===== src/rtl/led_seq_pkg.sv =====
// Shared types and constants for the LED index sequencer.
package led_seq_pkg;

    localparam int unsigned IDX_W = 3;

    typedef logic [IDX_W-1:0] idx_t;

    localparam idx_t IDX_MAX = IDX_W'(7);

    typedef enum logic {
        STOP = 1'b0,
        RUN  = 1'b1
    } state_t;

    // One position up or down, wrapping modulo 8.
    function automatic idx_t idx_step(input idx_t cur, input logic down);
        return down ? (cur - IDX_W'(1)) : (cur + IDX_W'(1));
    endfunction

endpackage


===== src/rtl/led_index_seq_if.sv =====
// Button/level inputs and LED index outputs of the sequencer.
interface led_index_seq_if;
    import led_seq_pkg::*;

    logic       run_btn;
    logic       step_btn;
    logic       dir;
    logic       bounce;
    idx_t       idx;
    logic       running;
    logic       tick;

    modport master (
        output run_btn, step_btn, dir, bounce,
        input  idx, running, tick
    );

    modport slave (
        input  run_btn, step_btn, dir, bounce,
        output idx, running, tick
    );

endinterface


===== src/rtl/btn_debounce.sv =====
// Raw push button -> 2-flop sync -> stability counter -> registered rising-edge pulse.
module btn_debounce #(
    parameter int unsigned DEB = 50_000
) (
    input  logic clk,
    input  logic rst_n,
    input  logic raw,
    output logic level,
    output logic press
);

    localparam int unsigned CNT_W = (DEB > 1) ? $clog2(DEB) : 1;

    logic             r_sync1;
    logic             r_sync2;
    logic             r_level;
    logic             r_level_q;
    logic             r_press;
    logic [CNT_W-1:0] r_cnt;

    logic w_diff;
    logic w_done;

    assign w_diff = r_sync2 ^ r_level;
    assign w_done = (r_cnt == CNT_W'(DEB - 1));

    // Level follows the synchronized input only after DEB consecutive differing cycles.
    always_ff @(posedge clk or negedge rst_n) begin
        if (!rst_n) begin
            r_sync1   <= 1'b0;
            r_sync2   <= 1'b0;
            r_level   <= 1'b0;
            r_level_q <= 1'b0;
            r_press   <= 1'b0;
            r_cnt     <= '0;
        end else begin
            r_sync1   <= raw;
            r_sync2   <= r_sync1;
            r_level_q <= r_level;
            r_press   <= r_level & ~r_level_q;
            if (!w_diff) begin
                r_cnt <= '0;
            end else if (w_done) begin
                r_cnt   <= '0;
                r_level <= r_sync2;
            end else begin
                r_cnt <= r_cnt + CNT_W'(1);
            end
        end
    end

    assign level = r_level;
    assign press = r_press;

endmodule


===== src/rtl/led_index_seq.sv =====
// LED position sequencer: debounced run/step buttons, prescaled auto-step,
// wrap-around or ping-pong index feeding the 3-to-8 LED decoder.
module led_index_seq
    import led_seq_pkg::*;
#(
    parameter int unsigned DIV = 12_000_000,
    parameter int unsigned DEB = 50_000
) (
    input  logic            clk,
    input  logic            rst_n,
    led_index_seq_if.slave  bus
);

    localparam int unsigned PRE_W = $clog2(DIV);

    logic w_run_press;
    logic w_step_press;
    logic w_run_level;
    logic w_step_level;
    logic w_unused_levels;

    btn_debounce #(.DEB(DEB)) u_run_deb (
        .clk   (clk),
        .rst_n (rst_n),
        .raw   (bus.run_btn),
        .level (w_run_level),
        .press (w_run_press)
    );

    btn_debounce #(.DEB(DEB)) u_step_deb (
        .clk   (clk),
        .rst_n (rst_n),
        .raw   (bus.step_btn),
        .level (w_step_level),
        .press (w_step_press)
    );

    assign w_unused_levels = w_run_level ^ w_step_level;

    state_t           r_state;
    logic [PRE_W-1:0] r_pre;
    idx_t             r_idx;
    logic             r_bdir;
    logic             r_running;
    logic             r_tick;
    logic             r_dir_s1;
    logic             r_dir_s2;
    logic             r_bnc_s1;
    logic             r_bnc_s2;
    logic             r_bnc_q;

    state_t           w_state_nxt;
    logic [PRE_W-1:0] w_pre_nxt;
    idx_t             w_idx_nxt;
    idx_t             w_idx_step;
    logic             w_bdir_nxt;
    logic             w_bdir_eff;
    logic             w_bnc_rise;
    logic             w_down;
    logic             w_wrap;
    logic             w_adv;

    // Next state, prescaler and advance decision; a run press always wins.
    always_comb begin
        w_state_nxt = r_state;
        w_pre_nxt   = r_pre;
        w_adv       = 1'b0;
        w_wrap      = (r_pre == PRE_W'(DIV - 1));
        case (r_state)
            STOP: begin
                if (w_run_press) begin
                    w_state_nxt = RUN;
                    w_pre_nxt   = '0;
                end else if (w_step_press) begin
                    w_adv = 1'b1;
                end
            end
            RUN: begin
                if (w_run_press) begin
                    w_state_nxt = STOP;
                end else begin
                    w_pre_nxt = w_wrap ? '0 : (r_pre + PRE_W'(1));
                    w_adv     = w_wrap;
                end
            end
        endcase
    end

    // Direction select; in ping-pong mode the ends force the turn-around.
    always_comb begin
        w_bnc_rise = r_bnc_s2 & ~r_bnc_q;
        w_bdir_eff = w_bnc_rise ? r_dir_s2 : r_bdir;
        if (r_bnc_s2) begin
            w_down = (r_idx == IDX_MAX) | (w_bdir_eff & (r_idx != '0));
        end else begin
            w_down = r_dir_s2;
        end
        w_idx_step = idx_step(r_idx, w_down);
        w_idx_nxt  = w_adv ? w_idx_step : r_idx;
        w_bdir_nxt = w_bdir_eff;
        if (w_adv && r_bnc_s2) begin
            if (w_idx_step == IDX_MAX) begin
                w_bdir_nxt = 1'b1;
            end else if (w_idx_step == '0) begin
                w_bdir_nxt = 1'b0;
            end else begin
                w_bdir_nxt = w_down;
            end
        end
    end

    always_ff @(posedge clk or negedge rst_n) begin
        if (!rst_n) begin
            r_state   <= STOP;
            r_pre     <= '0;
            r_idx     <= '0;
            r_bdir    <= 1'b0;
            r_running <= 1'b0;
            r_tick    <= 1'b0;
            r_dir_s1  <= 1'b0;
            r_dir_s2  <= 1'b0;
            r_bnc_s1  <= 1'b0;
            r_bnc_s2  <= 1'b0;
            r_bnc_q   <= 1'b0;
        end else begin
            r_state   <= w_state_nxt;
            r_pre     <= w_pre_nxt;
            r_idx     <= w_idx_nxt;
            r_bdir    <= w_bdir_nxt;
            r_running <= (w_state_nxt == RUN);
            r_tick    <= w_adv;
            r_dir_s1  <= bus.dir;
            r_dir_s2  <= r_dir_s1;
            r_bnc_s1  <= bus.bounce;
            r_bnc_s2  <= r_bnc_s1;
            r_bnc_q   <= r_bnc_s2;
        end
    end

    assign bus.idx     = r_idx;
    assign bus.running = r_running;
    assign bus.tick    = r_tick;

endmodule


===== src/flat_wrapper.sv =====
// flat-port wrapper written by rule: the top's interface ports become plain ports
module led_index_seq_flat import led_seq_pkg::*;
#(
    parameter int unsigned DIV = 12_000_000,
    parameter int unsigned DEB = 50_000
)
  (clk, rst_n, bus_run_btn, bus_step_btn, bus_dir, bus_bounce, bus_idx, bus_running, bus_tick);
  led_index_seq_if bus_i ();
  input  logic clk;
  input  logic rst_n;
  input wire logic [$bits(bus_i.run_btn)-1:0] bus_run_btn;
  input wire logic [$bits(bus_i.step_btn)-1:0] bus_step_btn;
  input wire logic [$bits(bus_i.dir)-1:0] bus_dir;
  input wire logic [$bits(bus_i.bounce)-1:0] bus_bounce;
  output wire logic [$bits(bus_i.idx)-1:0] bus_idx;
  output wire logic [$bits(bus_i.running)-1:0] bus_running;
  output wire logic [$bits(bus_i.tick)-1:0] bus_tick;
  assign bus_i.run_btn = bus_run_btn;
  assign bus_i.step_btn = bus_step_btn;
  assign bus_i.dir = bus_dir;
  assign bus_i.bounce = bus_bounce;
  assign bus_idx = bus_i.idx;
  assign bus_running = bus_i.running;
  assign bus_tick = bus_i.tick;
  led_index_seq #(.DIV(DIV), .DEB(DEB)) u_core (.clk(clk), .rst_n(rst_n), .bus(bus_i));
endmodule

===== config.mk =====
export PLATFORM = asap7
export DESIGN_NAME = led_index_seq_flat
export DESIGN_NICKNAME = d
export VERILOG_FILES = /design/src/rtl/led_seq_pkg.sv /design/src/rtl/led_index_seq_if.sv /design/src/rtl/btn_debounce.sv /design/src/rtl/led_index_seq.sv /design/src/flat_wrapper.sv
export SDC_FILE = /design/constraint.sdc
export NUM_CORES = 1
export LEC_CHECK = 0
export ABC_AREA = 1
export BUFFER_PORTS_ARGS = -buffer_cell BUFx2_ASAP7_75t_R
export CAP_MARGIN = 15
export CORE_ASPECT_RATIO = 1.25
export CORE_UTILIZATION = 46
export CORNER = TC
export CTS_BUF_LIST = BUFx8_ASAP7_75t_R
export CTS_CLUSTER_DIAMETER = 10
export DETAILED_ROUTE_END_ITERATION = 16
export SLEW_MARGIN = 20
export SYNTH_ARGS = -nofsm -noshare
export SYNTH_HDL_FRONTEND = slang
export SYNTH_SLANG_ARGS = --single-unit

===== constraint.sdc =====
# times in ps, capacitances in fF
create_clock -name clk -period 604 [get_ports clk]
set_input_delay 60.4 -clock clk [delete_from_list [all_inputs] [get_ports clk]]
set_output_delay 60.4 -clock clk [all_outputs]
set_load 5 [all_outputs]

# Word-level counts from Yosys, hierarchy flattened
# Index checks and enable logic that the tools add are counted.
[word_totals]
register_bits = 77
input_bits = 6
out_inout_bits = 5
wordCells = 72
[op_classes]
addsub = 5
eq_ne = 7
muxes = 21
bitwise_logic = 11
reduce_logical = 6
[op_table]
columns = ["op", "count"]
rows = [
  ["two-way mux 24 bit", 3],
  ["two-way mux 16 bit", 4],
  ["case mux 24 bit (2 select lines)", 1],
  ["adder 16 x 1 -> 16 bit, second input constant", 2],
  ["equality test 16 bit, second input constant", 2],
  ["adder 24 x 1 -> 24 bit, second input constant", 1],
  ["equality test 24 bit, second input constant", 1],
  ["two-way mux 1 bit", 10],
  ["equality test 3 bit, second input constant", 2],
  ["AND reduction 2 bit", 3],
  ["AND 1 bit", 4],
  ["!= test 2 bit, second input constant", 2],
  ["NOT 1 bit", 4],
  ["case mux 1 bit (2 select lines)", 2],
  ["adder 3 x 1 -> 3 bit, second input constant", 1],
  ["logical NOT 3 bit", 1],
  ["two-way mux 3 bit", 1],
  ["nonzero test 3 bit", 1],
  ["subtractor 3 x 1 -> 3 bit, second input constant", 1],
  ["XOR 1 bit", 2],
  ["logical AND 1 bit", 1],
  ["OR 1 bit", 1],
]

# Logic depth before layout (Yosys ltp)
# Gate-level depths: netlist of the first run.
[depth]
ltp_word = 11
depth_mapped = 9
ltp_nobuf = 9

# Modules after synthesis
# Synthesis of the first run repeated with hierarchy kept, for this count alone.
[hier_totals]
hier_cells = 523
area_unflattened_um2 = 69.882
[by_module_without_submodules]
columns = ["mod", "instances", "cells_each", "area_each_um2", "seq_area_each_um2"]
rows = [
  ["btn_debounce", 2, 143, 18.954, 7.961],
  ["led_index_seq", 1, 237, 31.974, 13.268],
]

# Least setup slack after synthesis of the first run
# OpenSTA, ideal clock, no wires.
[synth_timing]
path_type = "register -> register"
start = "register u_core.r_state"
end = "register u_core.r_pre[9]"
setup_time_ps = 20.6
arrival_ps = 260.6
required_time_ps = 583.4
slack_ps = 322.8
path_stages_with_launch = 8
path_buffers = 0
period_less_slack_ps = 281.2
cell_sequence = "DFFASRHQNx1 -> INVx4 -> NAND2x2 -> NAND2x2 -> INVx4 -> OR3x1 -> NAND2x1 -> AND3x2"
[synth_between]
elab_chain_cells = 3
word_cells_on_any_way = 5
classes_between = "eq/ne: 2; mux: 1; bitwise: 1; reduce/logical: 1"
[synth_lines]
columns = ["item", "line", "source"]
rows = [
  ["start, declared", "led_index_seq.sv:40", "state_t r_state;"],
  ["start signal, assigned", "led_index_seq.sv:126", "r_state <= w_state_nxt;"],
  ["NOT 1 bit", "n/a", ""],
  ["!= test 2 bit (no source line)", "n/a", ""],
  ["AND reduction 2 bit (no source line)", "n/a", ""],
  ["end signal, assigned", "led_index_seq.sv:127", "r_pre <= w_pre_nxt;"],
  ["end, declared", "led_index_seq.sv:41", "logic [PRE_W-1:0] r_pre;"],
]
# Parallel ways exist; a longest one is shown, timed or not.
# A chain may end at the register's enable or synchronous reset.

# Final worst setup path of the first run
[layout_timing]
start = "register u_core.r_pre[0]"
end = "register u_core.r_pre[9]"
[layout_between]
elab_chain_cells = 4
word_cells_on_any_way = 5
classes_between = "add/sub: 1; eq/ne: 1; mux: 3"
[layout_lines]
columns = ["item", "line", "source"]
rows = [
  ["adder 24 x 1 -> 24 bit / equality test 24 bit (equally long branches)", "led_index_seq.sv:82, led_index_seq.sv:68", ""],
  ["two-way mux 24 bit (*)", "led_index_seq.sv:82", "w_pre_nxt = w_wrap ? '0 : (r_pre + PRE_W'(1));"],
  ["two-way mux 24 bit (*)", "led_index_seq.sv:79", "if (w_run_press) begin"],
  ["case mux 24 bit (2 select lines) (*)", "led_index_seq.sv:69", "case (r_state)"],
]
# Every way passes the cells marked *; elsewhere a longest branch is shown, timed or not. The select of a mux whose other input is x is not followed.

==> summary.md, run 1 <==
The run finished with clean final reports. The endpoint type of the worst setup path was a flop. The floorplan has 48 rows. The instance area after placement came out at 70.1 um2.

The final routed wire length divided by cell count works out to 1.54 um. The internal power component is 148 uW, and the fraction of synthesized cell area taken by the top area cell type is 46.0%. Worst min-delay path class: in2reg. Ranked by total cell area, the synthesized netlist is headed by DFFASRHQNx1 (46%), NOR2x1 (8.8%), NAND2x1 (8.1%), INVx1 (4.8%), AND3x1 (4.1%). The run gives 0 as the number of nets with antenna violations after detailed routing. The congestion estimate from routability-driven global placement came to 0.532.

Counting flops and latches in the post-synthesis netlist gives 77. Global routing finished with a remaining overflow of 0. The sequential share of the synthesized area was 46.0%; the final critical-path required period was 291 ps. The first TritonRoute pass finished after 3 iterations.

The run gives 9 as the TritonCTS buffer count. The startpoint-to-endpoint class of the critical path is reg2reg. After synthesis the cells add up to 63.5 um2.

The run gives 46.8% as the initial core utilization. The data arrival at the endpoint of the critical path is 328 ps. The tools report the total I/O pin count as 11. The startpoint kind of the worst setup timing path is a flop.

The placeable core region was 136 um2; the setup fix buffers added after clock tree synthesis was 0. The die extent in y is 15.1 um, and the die outline width is 12.5 um. No sink is reached through more buffers than the 2 on the longest clock path. The aggregate global-route resource usage is 7.15%. The first global-routing pass estimated 1740 um of wire. The required time of the critical path was 641 ps.

Detailed-routed wire length on M4: 44 um. The share of layout cells above drive strength 1 works out to 14.7%. For the clock share of power, the log shows 51.4%. The final count of pins violating max slew is 0. Relative to the synthesized area, the layout overhead comes to 13.8%. For this block, the routed nets add up to 1010 um of wire.

In the layout the commonest cells are DFFASRHQNx1 (77), TIEHIx1 (77), INVx1 (71). The first routing iteration left 67 violations. The number of antenna diodes in the final layout is 0.

The area of the die came out at 189 um2. Once layout is complete, the utilization of the core stands at 53.2%. Per report_power, the combinational group accounts for 6.7% of the total.

Dividing the detail-routed via count by the number of cells gives 5.94. Across the run, the number of max-cap violations was 0. Across the VDD grid, the largest voltage drop is 1.20 mV. After technology mapping, the gate count stands at 459.

The worst clock skew came out at 3.41 ps. The tools report the non-filler instance count after layout as 654. Dividing the synthesized area by the synthesized cell count gives 0.138 um2. The cell at the root of the clock tree was BUFx8. The logs give 3440 MHz for the maximum clock frequency and 0 for the number of gates resized after cts. Setup violations remaining at the end of the flow were counted as 0. The final route contains 3,882 vias. The cell count after placement is 638, and the fraction of power spent switching nets is 32.1%.

The final period utilization works out to 48.2%. The pin count of the biggest net entering global routing is 52, and the number of global-route vias before repair is 3,766. The number of nets in the final layout is 559.

The cell type with the highest aggregate area in the netlist is DFFASRHQNx1. TritonCTS built the clock tree. The tightest hold path in the finished design has a slack of 6.09 ps.

The tools report the post-route DRC violation count as 0. Sequential cells burn 41.9% of the power. Sum of negative setup slack: 0 ps. The relative slew slack came out at 28.2%.

The highest layer touched by signal routing is M5. Timing analysis after detailed placement gives a worst setup slack of 313 ps. The count of warnings emitted by yosys came out at 1. The synthesized netlist contains 28 unique library cells. The clock net in this run drives a total of 77 sinks. The clock tree synthesis step divided the H-tree into 3 levels. The wire length on M3 was 557 um; the net switching power was 70.0 uW.

The design draws 218 uW. For the leakage power figure, the log shows 47.6 nW. The half-perimeter wire length after detailed placement is 756 um. The number of failing hold endpoints at the final stage was 0; the number of buffers added to fix hold violations after cts was 0. The peak fanout along the critical path is 8.

The total routed wire length on the M2 layer is 381 um, and the pin slew with the least headroom to its limit is 230 ps. Clock-pin slew was measured on the worst setup and hold paths at 17 ps. The clock insertion delay at the later pin of the skew report is 54 ps. The power per cell area came out at 3020 nW/um2.

The count of input and output buffers is 10. Setup repair after global routing left no endpoint under its margin. The summed area of non-filler cells in the final layout was 72.2 um2; the minimum setup slack in the final design was 313 ps.
## synthesized netlist by cell type
cell and number:
AND2x2 24, AND5x1 1, BUFx2 3, OR4x1 4, NAND2x1 59, AND3x1 30, NOR2x2 3, AO21x1 18
OR2x2 2, XNOR2x2 1, OA211x2 1, INVx4 2, NOR3x1 4, NAND3x1 15, OAI21x1 18, OA21x2 9
NOR2x1 64, BUFx3 1, AO32x1 1, TIEHIx1 1, AOI21x1 18, XOR2x2 9, AND3x2 1, AND4x1 6
DFFASRHQNx1 77, OR3x1 13, NAND2x2 5, INVx1 69
## state kept, by name, summed over array words and instances (netlist names), 3 cells and up
| signal | flops |
|---|---|
| u_core.bus.idx | 3 |
| u_core.r_pre | 24 |
| u_core.u_run_deb.r_cnt | 16 |
| u_core.u_step_deb.r_cnt | 16 |
## power groups by stage
| stage | Clock [mW] | Combinational [mW] | Sequential (mW) |
|---|---|---|---|
| detailed placement | 0 | 0.0147 | 0.0938 |
| global placement | 0 | 0.0146 | 0.0937 |
| floorplan | 0 | 0.0108 | 0.0934 |
| finish | 0.112 | 0.0147 | 0.0915 |
| CTS | 0.115 | 0.0147 | 0.0915 |
| global route | 0.119 | 0.0159 | 0.0915 |
## cell families (layout without fill, tap and decap cells)
logic type             count (synthesis)  count (layout)  synth area share, %
AND/OR/NAND/NOR                      231             231                 35.0
flip-flops                            77              77                 46.0
buffers and inverters                 75              98                 5.51
AO/OA/AOI/OAI                         65              65                 10.9
XOR/XNOR                              10              10                 2.53
other                                  1              77               0.0689
## layout make-up
cell class                 count  area [um2]
fill                         733        63.5
inverter                      71        3.19
tap                           96        2.80
clock buffer                   9        1.57
multi-input combinational    306        30.8
clock inverter                 7       0.525
tie                           77        3.37
timing repair buffer          11       0.816
sequential                    77        29.2
## final timing paths
path | from | endpoint | slack (ps) | depth (start not counted)
setup / recovery | u_core.r_pre[0] | u_core.r_pre[9] | 313 | 7
hold / removal | bus_dir | u_core.r_dir_s1 | 6 | 1
setup reg to reg | u_core.r_pre[0] | u_core.r_pre[9] | 313 | 7
hold reg to reg | u_core.u_step_deb.r_sync1 | u_core.u_step_deb.r_sync2 | 47 | 1
max in group asynchronous | rst_n | u_core.u_step_deb.r_cnt[12] | 425 | 2
min in group asynchronous | rst_n | u_core.bus.idx[0] | 51 | 1
## critical path: stages, from the launching register on
cell,delay (ps)
DFFASRHQNx1,73
NOR2x1,27
NAND2x2,26
NOR2x2,29
NAND2x1,23
OAI21x1,16
NAND2x1,39
AND3x2,39
## metal layers
layer,vias up,global-route usage (%)
M7,-,0
M6,0,0
M5,0,2.41
M4,19,1.51
M3,102,15.3
M2,2192,15.6
M1,1569,-
Note: power is estimated with default switching activity, not from simulation.
==> run 2: changes to the inputs <==
- PLACE_DENSITY: unset -> 0.66
- clock period: 604 -> 256 ps (I/O delays scaled with it)
==> run 2 against run 1 <==
Effect of this change:
- combinational power grew to 2.9 times the previous value
- critical path depth grew 1
- utilization grew 6.4 points
- non-clock buffer count grew 86
- worst hold slack lost 4.5 ps
- die area is the same
- clock power grew 140%
- highest routed layer unchanged
- fmax grew 15%
==> summary.md, run 2 (synthesized netlist as in run 1, its figures left out) <==
The run finished with clean final reports. Dividing the detail-routed via count by the number of cells gives 5.84. IR analysis of the VDD net gives a maximum drop of 3.15 mV. The first detailed-routing pass took 4 iterations.

The final period utilization was 99.1%; the internal power component was 358 uW. Instance area after placement: 76.2 um2. The initial core utilization is 46.8%.

The worst setup path is captured at a flop. For this design the total switching power over the nets is 173 uW. The tools report the max-cap violation count as 0.

The tools report the half-perimeter wire length after detailed placement as 834 um. The top cell types in the final layout, fill and taps aside, are DFFASRHQNx1 (77), TIEHIx1 (77), BUFx3 (72). For the number of failing hold endpoints at the final stage, the log shows 0. The logs give 28 for the pin count of the biggest net entering global routing and 54 ps for the clock insertion delay at the later pin of the skew report. The logs give 0 for the total overflow reported by the global router and 51.6% for the clock share of power. The share of layout cells above drive strength 1 is 27.8%. The maximum count of clock buffers along a single path came out at 2. In the final layout, the registers with the most flip-flops are u_core.r_pre: 24 flops, u_core.u_run_deb.r_cnt: 16 flops, u_core.u_step_deb.r_cnt: 16 flops.

In this run the worst hold path is classified as in2async. The worst clock skew is 3.94 ps. The placeable core region was 136 um2. The tools report the TritonCTS buffer count as 9. Startpoint kind of the worst setup timing path: a flop. The analysis attributes to cell leakage a power of 64.8 nW. The total power was 531 uW. Setup repair after global routing could not meet its margin everywhere. After detailed placement, the design holds a cell count of 700. For the post-route DRC violation count, the log shows 0. The tools report the placement row count as 48.

u_core.r_pre holds more flip-flops than any other register. For this run, the top clock speed supported by timing is 3940 MHz. The run gives 0 as the final antenna diode count. For this run, the post-layout net count is 645. For the pin with the worst max-slew slack, the measured transition is 122 ps. The power per cell area works out to 6550 nW/um2. The die outline width came out at 12.5 um. The area overhead of the layout relative to synthesis works out to 27.5%. Hold timing on the final database bottoms out at a slack of 1.60 ps. Once detail routing completed, the nets flagged for antenna violations numbered 0. After layout, the minimum clock period comes to 254 ps.

The worst pin sits at a relative slew slack of 61.9%. The die extent in y is 15.1 um, and the combinational share of power is 8.0%. The share of total power dissipated in sequential elements is 40.4%. The run gives 0 as the final count of pins violating max slew. Of the total power, the share spent switching nets is 32.6%. For the total I/O pin count, the log shows 11.

In this run the tool buffered the top-level ports with 10 buffer cells. TritonCTS built the clock tree. The number of flip-flops in the largest register was 24. In this run the number of H-tree levels came out at 3. Dividing the detail-routed wire length by the instance count gives 1.44 um. The tree is rooted in a BUFx8. The placer's final routability congestion estimate was 0.539.

For the worst setup path, the data required time is 294 ps. For the worst setup path, the data arrival time is 292 ps. The count of final setup violators is 0, and the clock-pin slew on the worst setup and hold paths is 17 ps.

Along the worst path, the maximum fanout reaches 7. The final wirelength came out at 1070 um. The finished cells cover 81.0 um2. Cells fill 59.7% of the core in the end. The number of global-route vias before repair came out at 4,194.

The floorplan step defined a die boundary enclosing 189 um2. Count of vias placed by the detailed router: 4,318. The non-filler instance count after layout is 740. The run gives 77 as the number of clock sinks seen by CTS. The number of DRC markers in iteration 0 came out at 114. Startpoint-to-endpoint class of the critical path: reg2reg. Aggregate global-route resource usage: 7.27%. The tools report the first-pass GRT wire length as 1810 um.
-- run 2: stage by stage --
step	TNS, ps	setup slack, ps
final	0	2.29
after global placement	-0.884	-0.884
after CTS	0	1.37
after detailed placement	-16.7	-5.38
after global routing	-45.0	-10.6
after floorplan	-131	-22.0
-- run 2: repair_timing --
item / in CTS / in global routing
gates resized for setup: 2 / 5
hold buffers: 9 / 0
setup buffers: 0 / 15
pin swaps: 1 / 12
endpoints found under the setup margin: 8 / 19
hold endpoints to repair: 28 / 0
-- run 2: area by class of cell --
class | count | area (um2)
tie | 77 | 3.37
fill | 742 | 54.8
sequential | 77 | 29.2
multi-input combinational | 306 | 31.3
tap | 96 | 2.80
clock inverter | 7 | 1.01
inverter | 71 | 3.22
clock buffer | 9 | 1.57
timing repair buffer | 97 | 8.53
-- run 2: path summary, 6_finish.rpt --
| check | from | endpoint | slack (ps) | cells past startpoint |
|---|---|---|---|---|
| max | u_core.r_pre[0] | u_core.r_pre[16] | 2 | 8 |
| min | rst_n | u_core.bus.idx[0] | 2 | 2 |
| max reg2reg | u_core.r_pre[0] | u_core.r_pre[16] | 2 | 8 |
| min reg2reg | u_core.r_dir_s1 | u_core.r_dir_s2 | 46 | 1 |
| max in group asynchronous | rst_n | u_core.u_step_deb.r_cnt[14] | 165 | 3 |
| min in group clk | bus_run_btn | u_core.u_run_deb.r_sync1 | 5 | 3 |
-- run 2: worst max-delay path, cell delays in order (launching register included) --
cell and delay, ps:
DFFASRHQNx1 63, NOR2x1 23, NAND2x2 21, NOR2x2 22, BUFx6f 25, NAND3x2 18
NOR2x1 15, XNOR2x2 29, AND2x2 19
-- run 2: per-layer routing --
metal | up-vias | global-route usage [%] | wire length, um
M1 | 1739 | - | -
M2 | 2432 | 15.6 | 388
M3 | 132 | 16.2 | 599
M4 | 15 | 1.56 | 57
M5 | 0 | 1.77 | 19
M6 | 0 | 0 | 0
M7 | - | 0 | 0
-- run 2: power groups by stage --
stage / clock network (mW) / registers, mW / logic [mW]
floorplan: 0 / 0.220 / 0.0255
global placement: 0 / 0.220 / 0.0392
detailed placement: 0 / 0.220 / 0.0397
CTS: 0.277 / 0.215 / 0.0420
global route: 0.288 / 0.215 / 0.0453
finish: 0.274 / 0.215 / 0.0423
==> run 3: changes to the inputs <==
- CORE_UTILIZATION: 46 -> 55
- PLACE_DENSITY: 0.66 -> 0.77
- SLEW_MARGIN: 20 -> 40
- TNS_END_PERCENT: unset -> 5
==> run 3 against run 2 <==
Effect of this change:
- non-clock buffer count shrank 14
- routed wire length is 1.0% higher
- fmax is 0.17% higher
- flip-flop and latch count stayed put
- largest power group unchanged
- critical path depth is 1 lower
- die area fell by 14%
- clock power down 4%
- combinational power decreased by 2%
- cell count down 3.0%
==> summary.md, run 3 (synthesized netlist as in run 1, its figures left out) <==
The per-cell via count in the routed design was 5.91; the total of fill cells in the finished design was 603. Across the routed clock network, the largest skew measured is 4.16 ps. The placer's final routability congestion estimate was 0.553. The largest registers in the layout are u_core.r_pre: 24 flops, u_core.u_run_deb.r_cnt: 16 flops, u_core.u_step_deb.r_cnt: 16 flops.

Final count of pins violating max slew: 0. For the required time of the critical path, the log shows 293 ps. After clock tree synthesis, the clock-pin slew on the worst setup and hold paths is 17 ps. The run gives 55.9% as the initial core utilization. For the final antenna diode count, the log shows 0.

The largest register by flop count was u_core.r_pre. The number of H-tree branching levels is 3, and the power per cell area is 6580 nW/um2. The tools report the placement row count as 44. In the global route stage, overall resource usage came out at 8.61%.

The logs give 77 for the number of clock sinks seen by CTS and 114 um2 for the placeable core region. The register-to-register path setup slack was 3 ps; the worst hold margin was 0.0636 ps. STA classifies the critical path endpoint as a flop. The worst min-delay path class was in2async.

The peak ir drop on the vdd network is 3.05 mV, and the final period utilization is 98.9%. The count of vias placed by the detailed router came out at 4,245. The relative slew slack was 47.3%; the number of failing hold endpoints at the final stage was 0.

Clock latency on the worst-skew pair, taken at its later pin, is 55 ps. For this run, the post-layout net count is 631. Once placement finished, the instance area stood at 75.2 um2. The half-perimeter wire length after detailed placement is 812 um. Setup repair after global routing could not meet its margin everywhere.

The area growth from synthesis to layout is 24.3%. The number of flip-flops in the largest register was 24. The number of global-route vias before repair is 4,146. The sequential cells in the finished layout cover a total of 29.2 um2. The tool flagged a number of max-cap violations equal to 0. The first-pass GRT wire length came out at 1840 um. From left edge to right edge, the die measures 11.6 um. The share of layout cells above drive strength 1 works out to 26.3%.

The tree is rooted in a BUFx8. The startpoint kind of the worst setup timing path is a flop. The analysis attributes to cell leakage a power of 61.6 nW. Pin placement for this block handled 11 I/O pins.

After layout, the minimum clock period comes to 253 ps. The maximum count of clock buffers along a single path came out at 2. Once detail routing completed, the nets flagged for antenna violations numbered 0. The post-route DRC violation count is 0, and the maximum clock frequency is 3950 MHz.

TritonCTS built the clock tree. Once layout is done, the placed cells without fillers occupy 79.0 um2. In this run the worst path has a maximum fanout of 7. The number of DRC markers in iteration 0 was 76; the area of the die was 163 um2. Clock tree synthesis inserted a total of 9 buffers. Startpoint-to-endpoint class of the critical path: reg2reg.

Setup violations remaining at the end of the flow were counted as 0. The top cell types in the final layout, fill and taps aside, are DFFASRHQNx1 (77), TIEHIx1 (77), INVx1 (68). The flow ran to the end, and the final reports show no timing, DRC or antenna violations. The logs give 31.4 um2 for the total area of multi-input combinational cells and 290 ps for the data arrival at the endpoint of the critical path. The die is 14.0 um tall. The first detailed-routing pass took 3 iterations. Entering global routing, the biggest net connects 78 pins.

Port buffering added 10 buffers. Global routing finished with a remaining overflow of 0. The final wirelength was 1080 um; the pin slew with the least headroom to its limit was 169 ps. The final routed wire length divided by cell count is 1.50 um.
==> run 3: changes by cell type in the layout (fill, tap and decap cells not counted), sizes merged <==
cell     before  now
INV          76   78
BUF         106   92
CKINVDC       2    0
==> run 3: routing by layer <==
metal / global-route usage, % / up-vias / routed length (um)
M5: 2.03 / 0 / 17
M1: - / 1711 / -
M2: 17.8 / 2355 / 370
M3: 19.7 / 161 / 619
M6: 0 / 0 / 0
M4: 2.06 / 18 / 67
M7: 0 / - / 0
==> run 3: metrics by stage <==
| stage | total power [mW] | utilization [%] | TNS (ps) | setup WS (ps) | instances |
|---|---|---|---|---|---|
| 6_report | 0.519 | 69.5 | 0 | 2.71 | 718 |
| 5_1_grt | 0.538 | 69.5 | -18.2 | -6.15 | 718 |
| 4_1_cts | 0.522 | 68.7 | -1.08 | -1.00 | 712 |
| 3_5_place_dp | 0.259 | 66.2 | -13.5 | -4.82 | 688 |
| 3_3_place_gp | 0.258 | 66.2 | 0 | 0.0299 | 688 |
| 2_1_floorplan | 0.246 | - | -145 | -22.0 | 535 |
==> run 3: worst max-delay path: stages, from the launching register on <==
cell and delay, ps:
DFFASRHQNx1 81, INVx4 16, NAND2x2 13, NAND2x2 28
INVx4 19, OR3x1 36, NAND2x1 14, AND3x2 27
==> run 3: area by class of cell <==
cell class | instances | area share [%]
clock inverter | 7 | 0.646
timing repair buffer | 83 | 9.07
tie | 77 | 4.27
clock buffer | 9 | 1.99
sequential | 77 | 37.0
inverter | 71 | 4.08
multi-input combinational | 306 | 39.7
tap | 88 | 3.25
==> run 3: where the power goes <==
group / switching (mW) / leakage, nW / total, mW / internal (mW)
combinational: 0.0285 / 47.6 / 0.0415 / 0.0130
clock: 0.133 / 2.69 / 0.263 / 0.130
sequential: 0.00382 / 11.3 / 0.215 / 0.211
total: 0.165 / 61.6 / 0.519 / 0.354
==> run 3: path summary, 6_finish.rpt <==
| path | from | to | cells after the start |
|---|---|---|---|
| max in group asynchronous | rst_n | u_core.u_step_deb.r_cnt[15] | 3 |
| worst min-delay path | rst_n | u_core.r_bdir | 3 |
| worst max register to register | u_core.r_state | u_core.r_pre[9] | 7 |
| worst max-delay path | u_core.r_state | u_core.r_pre[9] | 7 |
| min in group clk | bus_bounce | u_core.r_bnc_s1 | 3 |
| worst min register to register | u_core.r_bnc_s1 | u_core.r_bnc_s2 | 1 |
==> run 3: repair_timing <==
item	in CTS	in global routing
hold buffers	8	1
pin swaps	1	13
endpoints found under the hold margin	4	8
setup endpoints to repair	10	20
gates resized for setup	3	7
setup buffers	0	5
